[src/rtl/uart_rx_fifo.sv]
`timescale 1ns/1ps
// uart_rx_fifo
// Receive-side byte buffer behind a UART receiver. A rising edge on rx_done
// captures one byte into a circular FIFO. The host reads the head through a
// first-word-fall-through valid/ready port. The block also reports fill
// level, a sticky overflow flag and a saturating count of dropped bytes.
module uart_rx_fifo #(
   parameter int DEPTH     = 16,
   parameter int AW        = 4,
   parameter int AF_THRESH = 12
) (
   input  logic          clk,
   input  logic          rst,
   input  logic [7:0]    rx_data,
   input  logic          rx_done,
   output logic [7:0]    rd_data,
   output logic          rd_valid,
   input  logic          rd_ready,
   output logic [AW:0]   level,
   output logic          empty,
   output logic          full,
   output logic          almost_full,
   output logic          overflow,
   input  logic          clr_overflow,
   output logic [7:0]    drop_cnt
);

   localparam logic [AW:0] DEPTH_L = (AW+1)'(DEPTH);
   localparam logic [AW:0] AF_L    = (AW+1)'(AF_THRESH);

   logic [7:0]    mem [DEPTH];
   logic [AW-1:0] wr_ptr;
   logic [AW-1:0] rd_ptr;
   logic          rx_done_d;
   logic          push;
   logic          pop;
   logic          accept;
   logic          drop;

   // Status flags and the head-of-queue view, all straight from level/rd_ptr
   always_comb begin
      empty       = (level == '0);
      full        = (level == DEPTH_L);
      almost_full = (level >= AF_L);
      rd_valid    = ~empty;
      rd_data     = mem[rd_ptr];
   end

   // Transfer qualifiers: one push per rx_done rising edge; a push into a full
   // FIFO only succeeds when the head is being consumed in the same cycle
   always_comb begin
      push   = rx_done & ~rx_done_d;
      pop    = rd_valid & rd_ready;
      accept = push & (~full | pop);
      drop   = push & full & ~pop;
   end

   // Storage array; contents are not reset, only the pointers are
   always_ff @(posedge clk) begin
      if (accept) begin
         mem[wr_ptr] <= rx_data;
      end
   end

   // Edge-detect register, pointers and the up/down level counter
   always_ff @(posedge clk or posedge rst) begin
      if (rst) begin
         rx_done_d <= 1'b0;
         wr_ptr    <= '0;
         rd_ptr    <= '0;
         level     <= '0;
      end else begin
         rx_done_d <= rx_done;
         if (accept) begin
            wr_ptr <= wr_ptr + 1'b1;
         end
         if (pop) begin
            rd_ptr <= rd_ptr + 1'b1;
         end
         if (accept && !pop) begin
            level <= level + 1'b1;
         end else if (pop && !accept) begin
            level <= level - 1'b1;
         end
      end
   end

   // Sticky overflow and saturating drop counter; a drop beats a clear
   always_ff @(posedge clk or posedge rst) begin
      if (rst) begin
         overflow <= 1'b0;
         drop_cnt <= '0;
      end else if (drop) begin
         overflow <= 1'b1;
         if (clr_overflow) begin
            drop_cnt <= 8'd1;
         end else if (drop_cnt != 8'hFF) begin
            drop_cnt <= drop_cnt + 1'b1;
         end
      end else if (clr_overflow) begin
         overflow <= 1'b0;
         drop_cnt <= '0;
      end
   end

endmodule

[config.mk]
export PLATFORM = asap7
export DESIGN_NAME = uart_rx_fifo
export DESIGN_NICKNAME = d
export VERILOG_FILES = /design/src/rtl/uart_rx_fifo.sv
export SDC_FILE = /design/constraint.sdc
export NUM_CORES = 1
export LEC_CHECK = 0
export ABC_AREA = 1
export BUFFER_PORTS_ARGS = -buffer_cell BUFx2_ASAP7_75t_R
export CAP_MARGIN = 40
export CORE_ASPECT_RATIO = 0.6
export CORE_MARGIN = 1
export CORE_UTILIZATION = 45
export CORNER = TC
export CTS_CLUSTER_DIAMETER = 30
export CTS_CLUSTER_SIZE = 20
export DETAILED_ROUTE_END_ITERATION = 7
export MAX_ROUTING_LAYER = M5
export PLACE_DENSITY_LB_ADDON = 0.15
export SYNTH_ARGS = -nofsm -noshare
export SYNTH_HDL_FRONTEND = slang
export SYNTH_SLANG_ARGS = --single-unit
[constraint.sdc]
# times in ps, capacitances in fF
create_clock -name clk -period 410 [get_ports clk]
set_clock_uncertainty 5 [all_clocks]
set_input_delay 41 -clock clk [delete_from_list [all_inputs] [get_ports clk]]
set_output_delay 41 -clock clk [all_outputs]
set_load 5 [all_outputs]
* After elaboration in Yosys (flattened, before gate mapping)
Memories as Yosys holds them, arrays and structs flattened.
Index checks and enable logic that the tools add are counted.
** Word-level totals
- Word-level logic and storage cells :: 44
- Memory bits (read-only) :: 0
- Bits of input ports :: 13
- Memories :: 1
- Output and inout port bits :: 26
- Bits in registers :: 23
- Latch bits :: 0
- RAM bits :: 128
** Memory list
- mem :: words 16, width 8, read ports 1, clocked after Yosys merged registers in 0, wr ports 1, line 31 : logic [7:0] mem [DEPTH];
** Cells by class
- Add/subtract/negate cells :: 5
- Multipliers :: 0
- Eq/ne operators :: 2
- Div/mod/pow operators :: 0
- Shifts and indexed selects :: 0
- Bitwise logic cells :: 10
- Reductions and logical operators :: 9
- Muxes and demuxes :: 10
- $lt $le $gt $ge :: 1
** Operators with widths (number)
- 8-bit 2-to-1 mux :: 4
- 5-bit 2-to-1 mux :: 2
- 4-bit by 1-bit adder with 4-bit output, second input constant :: 2
- 8-bit by 1-bit adder with 8-bit output, second input constant :: 1
- 8-bit inequality test, second input constant :: 1
- 2-bit nonzero test :: 3
- 5-bit by 1-bit adder with 5-bit output, second input constant :: 1
- 1-bit bitwise AND :: 5
- 5-bit equality test, second input constant :: 1
- 5-bit by 4-bit >= comparator with 1-bit output, second input constant :: 1
- 5-bit zero test :: 1
- 5-bit by 1-bit subtractor with 5-bit output, second input constant :: 1
- 1-bit 2-to-1 mux :: 4
- 1-bit inverter :: 4
- 1-bit logical AND :: 2
- 1-bit zero test :: 2
- 2-bit AND reduction :: 1
- 1-bit OR :: 1

* Logic depth before layout (Yosys ltp)
Gate-level depths: netlist (run 1).
- Word-level depth :: 9
- Depth in mapped cells :: 10
- Gate-level depth less buffers :: 9

* Least setup slack after synthesis (run 1)
Ideal clock, no wire load.
- Path kind :: register to register
- Start point :: reg level[0]
- End point :: reg level[3]
- Data required time :: 386.0 ps
- Arrival :: 339.1 ps
- Buffers on the path :: 0
- Setup time :: 19.0 ps
- Period minus slack after synthesis :: 363.1 ps
- Setup slack :: 46.9 ps
- Stages on the path, launching flop included :: 10
- Path through :: DFFASRHQNx1 -> NAND2x2 -> NOR2x1 -> AO21x1 -> NAND2x1 -> INVx1 -> FAx1 -> NOR2x1 -> AO21x1 -> XOR2x2
** Between the ends
- Longest elaborated chain between the ends :: 8
- Elaborated cells on any way between the ends :: 16
- Classes of those cells :: 2 x add/sub; 1 x eq/ne; 2 x mux; 5 x bitwise; 6 x reduce/logical
** RTL lines
- from (decl) :: line 19 : output logic [AW:0] level,
- from (signal assigned) :: line 81 : level <= level + 1'b1;
- from (signal assigned) :: line 83 : level <= level - 1'b1;
- 5-bit zero test :: line 42 : empty = (level == '0);
- 1-bit inverter :: line 45 : rd_valid = ~empty;
- 1-bit bitwise AND :: line 53 : pop = rd_valid & rd_ready;
- 1-bit OR :: line 54 : accept = push & (~full | pop);
- 1-bit bitwise AND :: line 54
- 1-bit zero test :: line 82 : end else if (pop && !accept) begin
- 1-bit logical AND :: line 82
- 2-bit nonzero test (no line)
Several ways; a longest one is shown, not always the timed one. The select of a mux whose other input is x is not followed.
A chain may end at the register's enable or synchronous reset.

* Worst setup path in the final report (run 1)
- Start point :: reg rd_ptr[0]
- End point :: out rd_data[1]
** Between the ends
- Longest elaborated chain between the ends :: 1
** RTL lines
- from (decl) :: line 33 : logic [AW-1:0] rd_ptr;
- from (signal assigned) :: line 78 : rd_ptr <= rd_ptr + 1'b1;
- memory read 16 x 8 bit
- to (decl) :: line 16 : output logic [7:0] rd_data,
Every way passes these cells.

==> flow_summary.toml, run 1 <==
[cts]
worst_skew_pair.late_latency_ps = 86
clk_sinks = 151
cts_buffers = 17
clockBufferDepth = 2
h-tree-depth = 4
clock_tree_from_tritoncts = "done"
root_buffer_master = "BUFx4"
cts.reportedPaths.clkPinSlew_ps = 17

[worst_hold_path]
holdCritPathClass = "input port to flop"

[critical_path]
timing.reg2reg.worst_path_depth = 9
worstSetupStartpointType = "flop"
path_max_fanout = 6
ff2ff_setup_slack_ps = 39
crit-reg2reg-launch = "level[0]"
worst-setup-path-type = "flop to output port"
r2r_end = "level[3]"
endpoint_kind = "output port"
critPathCapture = "rd_data[1]"
cp_data_arrival_time_ps = 355
timing.critical_path.from = "rd_ptr[0]"
cp.required_ps = 364

[logic_synthesis]
yosysSeqAreaShare_pct = 43.4
ys_top_cells_by_area = "DFFHQNx1 35%, OA21x2 13%, NAND2x1 12%, DFFASRHQNx1 8.2%, AO21x1 7.4%"
synth.avg_cell_area_um2 = 0.137
yosys_most_used_dff = "DFFHQNx1"
synth_cell_type_count = 26
syn-instance-count = 774
synth-seq-cells = 151
yosysTopAreaCell = "DFFHQNx1"
synth_area_um2 = 106
synth_top_cells_by_count = "144 x NAND2x1, 132 x OA21x2, 128 x DFFHQNx1, 90 x AO21x1, 52 x AOI21x1"
ys_async_sr_fraction_pct = 15.2
yosys.area.top_type_share_pct = 35.2
warnings_from_yosys = 1
synthMostInstantiatedCell = "NAND2x1"

[detailed_routing]
drt_iter0_markers = 151
num_vias = 7026
detail_route_antenna_nets = 0
wl_per_cell_um = 2.40
remaining_drc_errors = 0
viasPerCell = 7.47
dr.pass1.iters = 4
overall_routed_net_length_um = 2260

[timing]
max_clock_freq_mhz = 2490
finalWorstPathRequiredPeriod_ps = 401
tightestPinTransition_ps = 207
hold_viol_final = 0
whs_ps = 3.50
slew_viol_final = 0
setup_viol_count_final = 0
grt_setup_unrepaired = "true"
worst_slew_margin_rel_pct = 35.4
period_share_pct = 97.9
timing.final.ws_setup_ps = 8.71
setup_tns_ps = 0

[floorplanning]
floorplan_die_height_um = 13.9
chipWidth_um = 21.8
num_rows = 43
core-area_um2 = 229
initial_utilization_pct = 46.2
die_outline_area_um2 = 303
num_io_pins = 39

[placed_design]
gp_congestion = 0.592
pre_cts_slack_ps = 43.2
placement.io_buffers = 38
post_dp_cell_area_um2 = 109
dp.cells = 879
post_dp_hpwl_um = 1410

[grt]
globalRouteTotalUtil_pct = 11.9
grt.overflow.total = 0
via_count_of_the_first_global_routing_pass = 6484
grt_first_pass_wirelength_um = 3480
grt_max_degree = 35

[power]
power.density_cell_area_mw_per_mm2 = 21200
power_leakage_nw = 96.5
max-vdd-ir-drop_mv = 6.68
finalPower_mw = 2.49

[cells_and_area]
post_layout_nonfiller_instances = 941
layout.filler_cells = 1159
synthToLayoutAreaGrowth_pct = 10.8
antenna_cells_inserted = 0
finish.net_count = 856
layout.cell_area.non_filler_um2 = 118
final_util_pct = 51.2
layout-drive-gt1-share_pct = 34.3

[job]
maxCapViolations = 0

[outcome]
run_status = "complete, no violations"
## timing repair
action | CTS | global route
setup buffers | 6 | 8
pin swaps | 0 | 7
endpoints found under the hold margin | 100 | 4
cloned | 1 | 1
gates resized for setup | 13 | 17
hold buffers | 12 | 2
endpoints found under the setup margin | 8 | 7
## critical path, stage by stage (launching register included)
cell	delay [ps]
DFFASRHQNx1	60
BUFx6f	27
INVx8	15
BUFx3	23
AO21x1	19
AO21x1	18
AND3x1	27
NOR2x1	12
AO32x1	39
BUFx3	25
## worst min path at each step
stage,start,end,slack [ps],cells after the start
final,rx_data[2],mem[8][2],4,2
after global routing,rx_data[2],mem[14][2],-0.2,2
after CTS,rx_done,rx_done_d,0.3,4
after detailed placement,rx_done,rx_done_d,44,1
after global placement,rx_done,rx_done_d,43,1
after floorplan,rx_done,rx_done_d,26,0
## final cells by class
cell class / instances / area (µm²) / area share [%]
Multi-Input combinational cell: 537 / 54.1 / 46.0
Sequential cell: 151 / 46.0 / 39.2
Tie cell: 23 / 1.01 / 0.856
Timing Repair Buffer: 78 / 7.39 / 6.29
Tap cell: 86 / 2.51 / 2.13
Inverter: 34 / 1.60 / 1.36
Clock buffer: 22 / 4.10 / 3.48
Clock inverter: 10 / 0.831 / 0.707
## cell families (layout without fill, tap and decap cells)
group	count (synthesis)	in the layout	share of synthesized area (%)
compound gates	292	292	27.8
buf+inv	85	144	5.57
fa+ha+maj	2	2	0.316
flops	151	151	43.4
other cells	1	23	0.0412
xor+xnor	15	15	2.27
simple gates	228	228	20.6
## placed cells by master, fill, tap and decap left out, types with 9 or more instances in the layout
| cell type | netlist | final |
|---|---|---|
| AO21x1 | 90 | 90 |
| BUFx3 | 0 | 23 |
| XOR2x2 | 15 | 15 |
| OR3x1 | 24 | 24 |
| NOR2x1 | 18 | 18 |
| INVx1 | 34 | 32 |
| BUFx2 | 41 | 47 |
| NAND2x2 | 20 | 20 |
| NAND2x1 | 144 | 144 |
| BUFx10 | 0 | 18 |
| DFFASRHQNx1 | 23 | 23 |
| TIEHIx1 | 1 | 23 |
| OAI21x1 | 9 | 9 |
| OA21x2 | 132 | 132 |
| AOI21x1 | 52 | 52 |
| DFFHQNx1 | 128 | 128 |
## per-layer routing
layer  wire, µm  GRT usage (%)
M7            0              -
M6            0              -
M5           47           2.47
M4          164           2.52
M3         1030           16.7
M2         1010           23.1
## where the power goes
| part | switching [mW] | internal, mW | total, mW |
|---|---|---|---|
| Sequential | 0.163 | 0.765 | 0.928 |
| Combinational | 0.568 | 0.604 | 1.17 |
| Clock | 0.179 | 0.214 | 0.393 |
## flip-flops by register name, summed over array words and instances (netlist names)
| register | count |
|---|---|
| drop_cnt | 8 |
| wr_ptr | 4 |
| rx_done_d | 1 |
| rd_ptr | 4 |
| level | 5 |
| overflow | 1 |
| mem | 128 |
Power figures use the tool's default switching activity.
==> run 2, diff against run 1 <==
==> constraint.sdc (replaced) <==
# times in ps, capacitances in fF
create_clock -name clk -period 485 [get_ports clk]
set_clock_uncertainty 5 [all_clocks]
set_input_delay 48.5 -clock clk [delete_from_list [all_inputs] [get_ports clk]]
set_output_delay 48.5 -clock clk [all_outputs]
set_load 5 [all_outputs]
==> run 2 against run 1 <==
  * Clock power increased by 21%
  * Sequential share of layout area rose by 0.36 points
  * Sequential power decreased by 15%
  * Clock-buffer cell count up 8
  * First-iteration DRC count up 0.66%
  * Critical path type unchanged
  * Largest cell class unchanged
==> flow_summary.toml, run 2 (same netlist as run 1, synthesis figures left out) <==
[outcome]
run_status = "complete, no violations"

[timing]
max_clock_freq_mhz = 2230
setup_viol_count_final = 0
hold_viol_final = 0
worst_slew_margin_rel_pct = 36.5
slew_viol_final = 0
finalWorstPathRequiredPeriod_ps = 448
period_share_pct = 92.3
grt_setup_unrepaired = "false"
setup_tns_ps = 0
tightestPinTransition_ps = 203

[critical_path]
crit-reg2reg-launch = "level[1]"
timing.critical_path.from = "rd_ptr[0]"
ff2ff_setup_slack_ps = 79
path_max_fanout = 40
cp.required_ps = 432
timing.reg2reg.worst_path_depth = 9
cp_data_arrival_time_ps = 394
worstSetupStartpointType = "flop"
critPathCapture = "rd_data[0]"
endpoint_kind = "output port"
r2r_end = "level[3]"
worst-setup-path-type = "flop to output port"

[floorplanning]
chipWidth_um = 21.8
core-area_um2 = 229
num_rows = 43
num_io_pins = 39
initial_utilization_pct = 46.2
die_outline_area_um2 = 303
floorplan_die_height_um = 13.9

[power]
combPwrFrac_pct = 41.6
power.switching_fraction_pct = 34.3
power.density_cell_area_mw_per_mm2 = 18600
p_sw_uw = 742
clockPowerShare_pct = 22.0
max-vdd-ir-drop_mv = 6.99
intPower_mw = 1.42
power_leakage_nw = 96.0
seq_power_share_pct = 36.4

[cells_and_area]
layout-drive-gt1-share_pct = 31.9
layout.cells.most_common = "NAND2x1"
final_util_pct = 50.8
layout.filler_cells = 1076
synthToLayoutAreaGrowth_pct = 9.83
antenna_cells_inserted = 0
layout.cells.most_common_list = "144 x NAND2x1, 132 x OA21x2, 128 x DFFHQNx1"
largest_reg_flops = 128
finish.net_count = 828
biggestRegsByFlops = "mem x128, drop_cnt x8, level x5"
register_with_the_highest_flop_count = "mem"

[grt]
via_count_of_the_first_global_routing_pass = 6450
globalRouteTotalUtil_pct = 11.5
grt_first_pass_wirelength_um = 3360
grt_max_degree = 66
grt.overflow.total = 0

[detailed_routing]
overall_routed_net_length_um = 2180
dr.pass1.iters = 3
wl_per_cell_um = 2.38
remaining_drc_errors = 0
drt_iter0_markers = 152
detail_route_antenna_nets = 0
viasPerCell = 7.67
num_vias = 7005

[cts]
cts_resized = 0
clockBufferDepth = 2
worst_skew_pair.late_latency_ps = 85
clock_tree_from_tritoncts = "done"
cts.reportedPaths.clkPinSlew_ps = 15
root_buffer_master = "BUFx4"
h-tree-depth = 4
clk_sinks = 151
cts_buffers = 17

[worst_hold_path]
holdCritPathClass = "input port to flop"

[placed_design]
gp_congestion = 0.582
post_dp_hpwl_um = 1360
placement.io_buffers = 38

[job]
maxCapViolations = 0
==> run 2: cell count changes in the layout (fill, tap and decap cells not counted), sizes merged <==
cell | before | now
INV | 44 | 36
BUF | 100 | 80
==> run 2: worst min path at each step <==
stage / slack, ps / startpoint / cells past startpoint / endpoint
after floorplan: 33 / rx_done / 0 / rx_done_d
after global placement: 51 / rx_done / 1 / rx_done_d
after detailed placement: 51 / rx_done / 1 / rx_done_d
after CTS: 3 / rx_data[5] / 2 / mem[2][5]
after global routing: 3 / rx_data[2] / 2 / mem[8][2]
final: 6 / rx_data[4] / 2 / mem[3][4]
==> run 2: critical path, cell delays in order (launching register included) <==
cell,delay [ps]
DFFASRHQNx1,68
INVx2,14
BUFx3,65
AO21x1,31
AO21x1,16
AND3x1,27
NOR2x1,11
AO32x1,39
BUFx2,29
==> run 2: timing repair <==
action	CTS	global route
hold endpoints to repair	4	3
hold buffers	4	1
setup buffers	0	0
==> run 2: layer usage <==
layer  part of all wire, %  vias up  wire (µm)  GRT usage [%]
M7                       0        -          0              -
M6                       0        0          0              -
M5                     2.3        0         50           2.18
M4                     7.8       53        169           2.53
M3                      46      356       1010           16.7
M2                      44     3949        951           21.7
M1                       -     2647          -              -
==> run 2: stage by stage <==
stage / total power, mW / hold WS, ps / cell area, µm² / instances / setup WS (ps)
after floorplan: 1.59 / 33.1 / 107 / 796 / 122
after global placement: 1.69 / 50.5 / 109 / 876 / 97.0
after detailed placement: 1.70 / 51.0 / 109 / 876 / 84.9
after CTS: 2.17 / 3.46 / 116 / 912 / 33.4
after global routing: 2.23 / 2.70 / 117 / 913 / 19.2
final: 2.16 / 5.97 / 117 / 913 / 37.5
==> run 2: final cells by class <==
cell class	instances	area (µm²)	area share, %
clock buffers	30	7.41	6.36
tie cells	23	1.01	0.863
well taps	86	2.51	2.15
repair buffers	50	3.81	3.27
inverters	34	1.50	1.29
flip-flops and latches	151	46.0	39.5
multi-input cells	537	54.1	46.4
clock inverters	2	0.146	0.125
==> run 2: power groups by stage <==
stage               clock [mW]  combinational [mW]  sequential, mW
floorplan                    0               0.817           0.773
detailed placement           0               0.899           0.798
global placement             0               0.891           0.794
CTS                      0.481               0.904           0.787
global route             0.492               0.943           0.796
finish                   0.477               0.901           0.787
==> run 3, diff against run 2 <==
--- a/config.mk
+++ b/config.mk
@@ -10,8 +10,9 @@
 export CAP_MARGIN = 40
 export CORE_ASPECT_RATIO = 0.6
 export CORE_MARGIN = 1
-export CORE_UTILIZATION = 45
+export CORE_UTILIZATION = 55
 export CORNER = TC
+export CTS_BUF_LIST = BUFx4_ASAP7_75t_R BUFx8_ASAP7_75t_R
 export CTS_CLUSTER_DIAMETER = 30
 export CTS_CLUSTER_SIZE = 20
 export DETAILED_ROUTE_END_ITERATION = 7
==> run 3 against run 2 <==
  * Worst hold slack improved by 6.4 ps
  * Combinational power up 2%
  * Global-route usage increased by 2.1 points
  * Register-to-register slack better by 7 ps
  * First-iteration DRC count down 33%
  * Core utilization increased by 9.5 points
  * Fmax down 2.8%
  * Die area shrank 16%
  * Flip-flop and latch count stayed put
  * Clock power down 37%
  * Non-clock buffer count down 1
  * Largest cell class unchanged
==> flow_summary.toml, run 3 (same netlist as run 1, synthesis figures left out) <==
[floorplanning]
num_rows = 39
num_io_pins = 39
die_outline_area_um2 = 254
floorplan_die_height_um = 12.8
chipWidth_um = 19.9
core-area_um2 = 188
initial_utilization_pct = 56.4

[timing]
grt_setup_unrepaired = "false"
tightestPinTransition_ps = 199
slew_viol_final = 0
finalWorstPathRequiredPeriod_ps = 461
period_share_pct = 95.0
max_clock_freq_mhz = 2170
worst_slew_margin_rel_pct = 37.7
setup_viol_count_final = 0
hold_viol_final = 0
setup_tns_ps = 0
whs_ps = 12.4

[cells_and_area]
antenna_cells_inserted = 0
register_with_the_highest_flop_count = "mem"
layout.cells.most_common = "NAND2x1"
seqCellArea_um2 = 46.0
layout.filler_cells = 980
layout.cells.most_common_list = "144 x NAND2x1, 132 x OA21x2, 128 x DFFHQNx1"
multi_input_area_um2 = 54.1
layout-drive-gt1-share_pct = 31.8
biggestRegsByFlops = "mem x128, drop_cnt x8, level x5"
post_layout_nonfiller_instances = 904
synthToLayoutAreaGrowth_pct = 6.98
finish.net_count = 827
largest_reg_flops = 128

[critical_path]
worst-setup-path-type = "flop to output port"
cp_data_arrival_time_ps = 407
cp.required_ps = 432
worstSetupStartpointType = "flop"
path_max_fanout = 35
endpoint_kind = "output port"

[placed_design]
gp_congestion = 0.640
post_dp_hpwl_um = 1390
placement.io_buffers = 38
dp.cells = 868

[worst_hold_path]
holdCritPathClass = "input port to asynchronous set/reset pin"

[cts]
clock_tree_from_tritoncts = "done"
h-tree-depth = 4
ctsHoldBuffers = 4
cts.reportedPaths.clkPinSlew_ps = 18
cts_resized = 0
worst_skew_pair.late_latency_ps = 79
clockBufferDepth = 2
cts_buffers = 17
root_buffer_master = "BUFx4"
clk_sinks = 151
postCtsSetupRepairBufs = 0

[power]
power.density_cell_area_mw_per_mm2 = 17600
finalPower_mw = 2.00
max-vdd-ir-drop_mv = 4.88
power_leakage_nw = 90.9

[detailed_routing]
dr.pass1.iters = 4
highest-signal-layer = "M5"
drt_iter0_markers = 102
remaining_drc_errors = 0
drt_m2_wl_um = 918
m3WireLength_um = 914
detail_route_antenna_nets = 0
m4_layer_wire_length_in_the_routed_design_um = 218
viasPerCell = 7.83
overall_routed_net_length_um = 2090
num_vias = 7074
wl_per_cell_um = 2.32

[grt]
grt_first_pass_wirelength_um = 3290
grt.overflow.total = 0
globalRouteTotalUtil_pct = 13.5
via_count_of_the_first_global_routing_pass = 6354
grt_max_degree = 36

[job]
maxCapViolations = 0

[outcome]
run_status = "complete, no violations"
run 3: changes by cell type in the layout (fill, tap and decap cells not counted), sizes merged:
| cell | delta |
|---|---|
| INV | +8 |
| BUF | -9 |
run 3: path summary, 6_finish.rpt:
path	startpoint	endpoint	slack [ps]	cells after the start
worst max register to register	level[1]	level[3]	86	9
max in group asynchronous	rst	level[2]	423	2
min in group clk	rx_data[2]	mem[5][2]	14	2
worst min-delay path	rst	level[4]	12	2
worst min register to register	drop_cnt[6]	drop_cnt[6]	51	1
worst max-delay path	rd_ptr[0]	rd_data[1]	24	8
run 3: report_power, final:
part / internal [mW] / switching, mW
combinational: 0.456 / 0.462
clock: 0.155 / 0.144
sequential: 0.646 / 0.137
total: 1.26 / 0.743
run 3: stage by stage:
step	setup WS (ps)	instance area [µm²]	util (%)
floorplan	122	107	-
global placement	97.6	108	57.6
detailed placement	89.5	109	57.7
CTS	24.5	113	60.3
global route	11.5	113	60.3
finish	24.4	113	60.3
run 3: area by class of cell:
| type | count | area share (%) |
|---|---|---|
| Clock inverter | 10 | 0.745 |
| Clock buffer | 22 | 3.26 |
| Sequential cell | 151 | 40.6 |
| Inverter | 34 | 1.32 |
| Tap cell | 78 | 2.00 |
| Multi-Input combinational cell | 537 | 47.7 |
| Tie cell | 23 | 0.886 |
| Timing Repair Buffer | 49 | 3.55 |
run 3: worst max-delay path, stage by stage, from the launching register on:
cell and delay [ps]:
DFFASRHQNx1 63, BUFx3 56, BUFx16f 42, AO21x1 29, AO21x1 16, AND3x1 27
NOR2x1 10, AO32x1 36, BUFx2 28
run 3: per-layer routing:
metal	vias to the layer above	GRT usage, %
M7	-	-
M6	0	-
M5	0	2.14
M4	57	3.01
M3	434	18.3
M2	3938	27.7
M1	2645	-
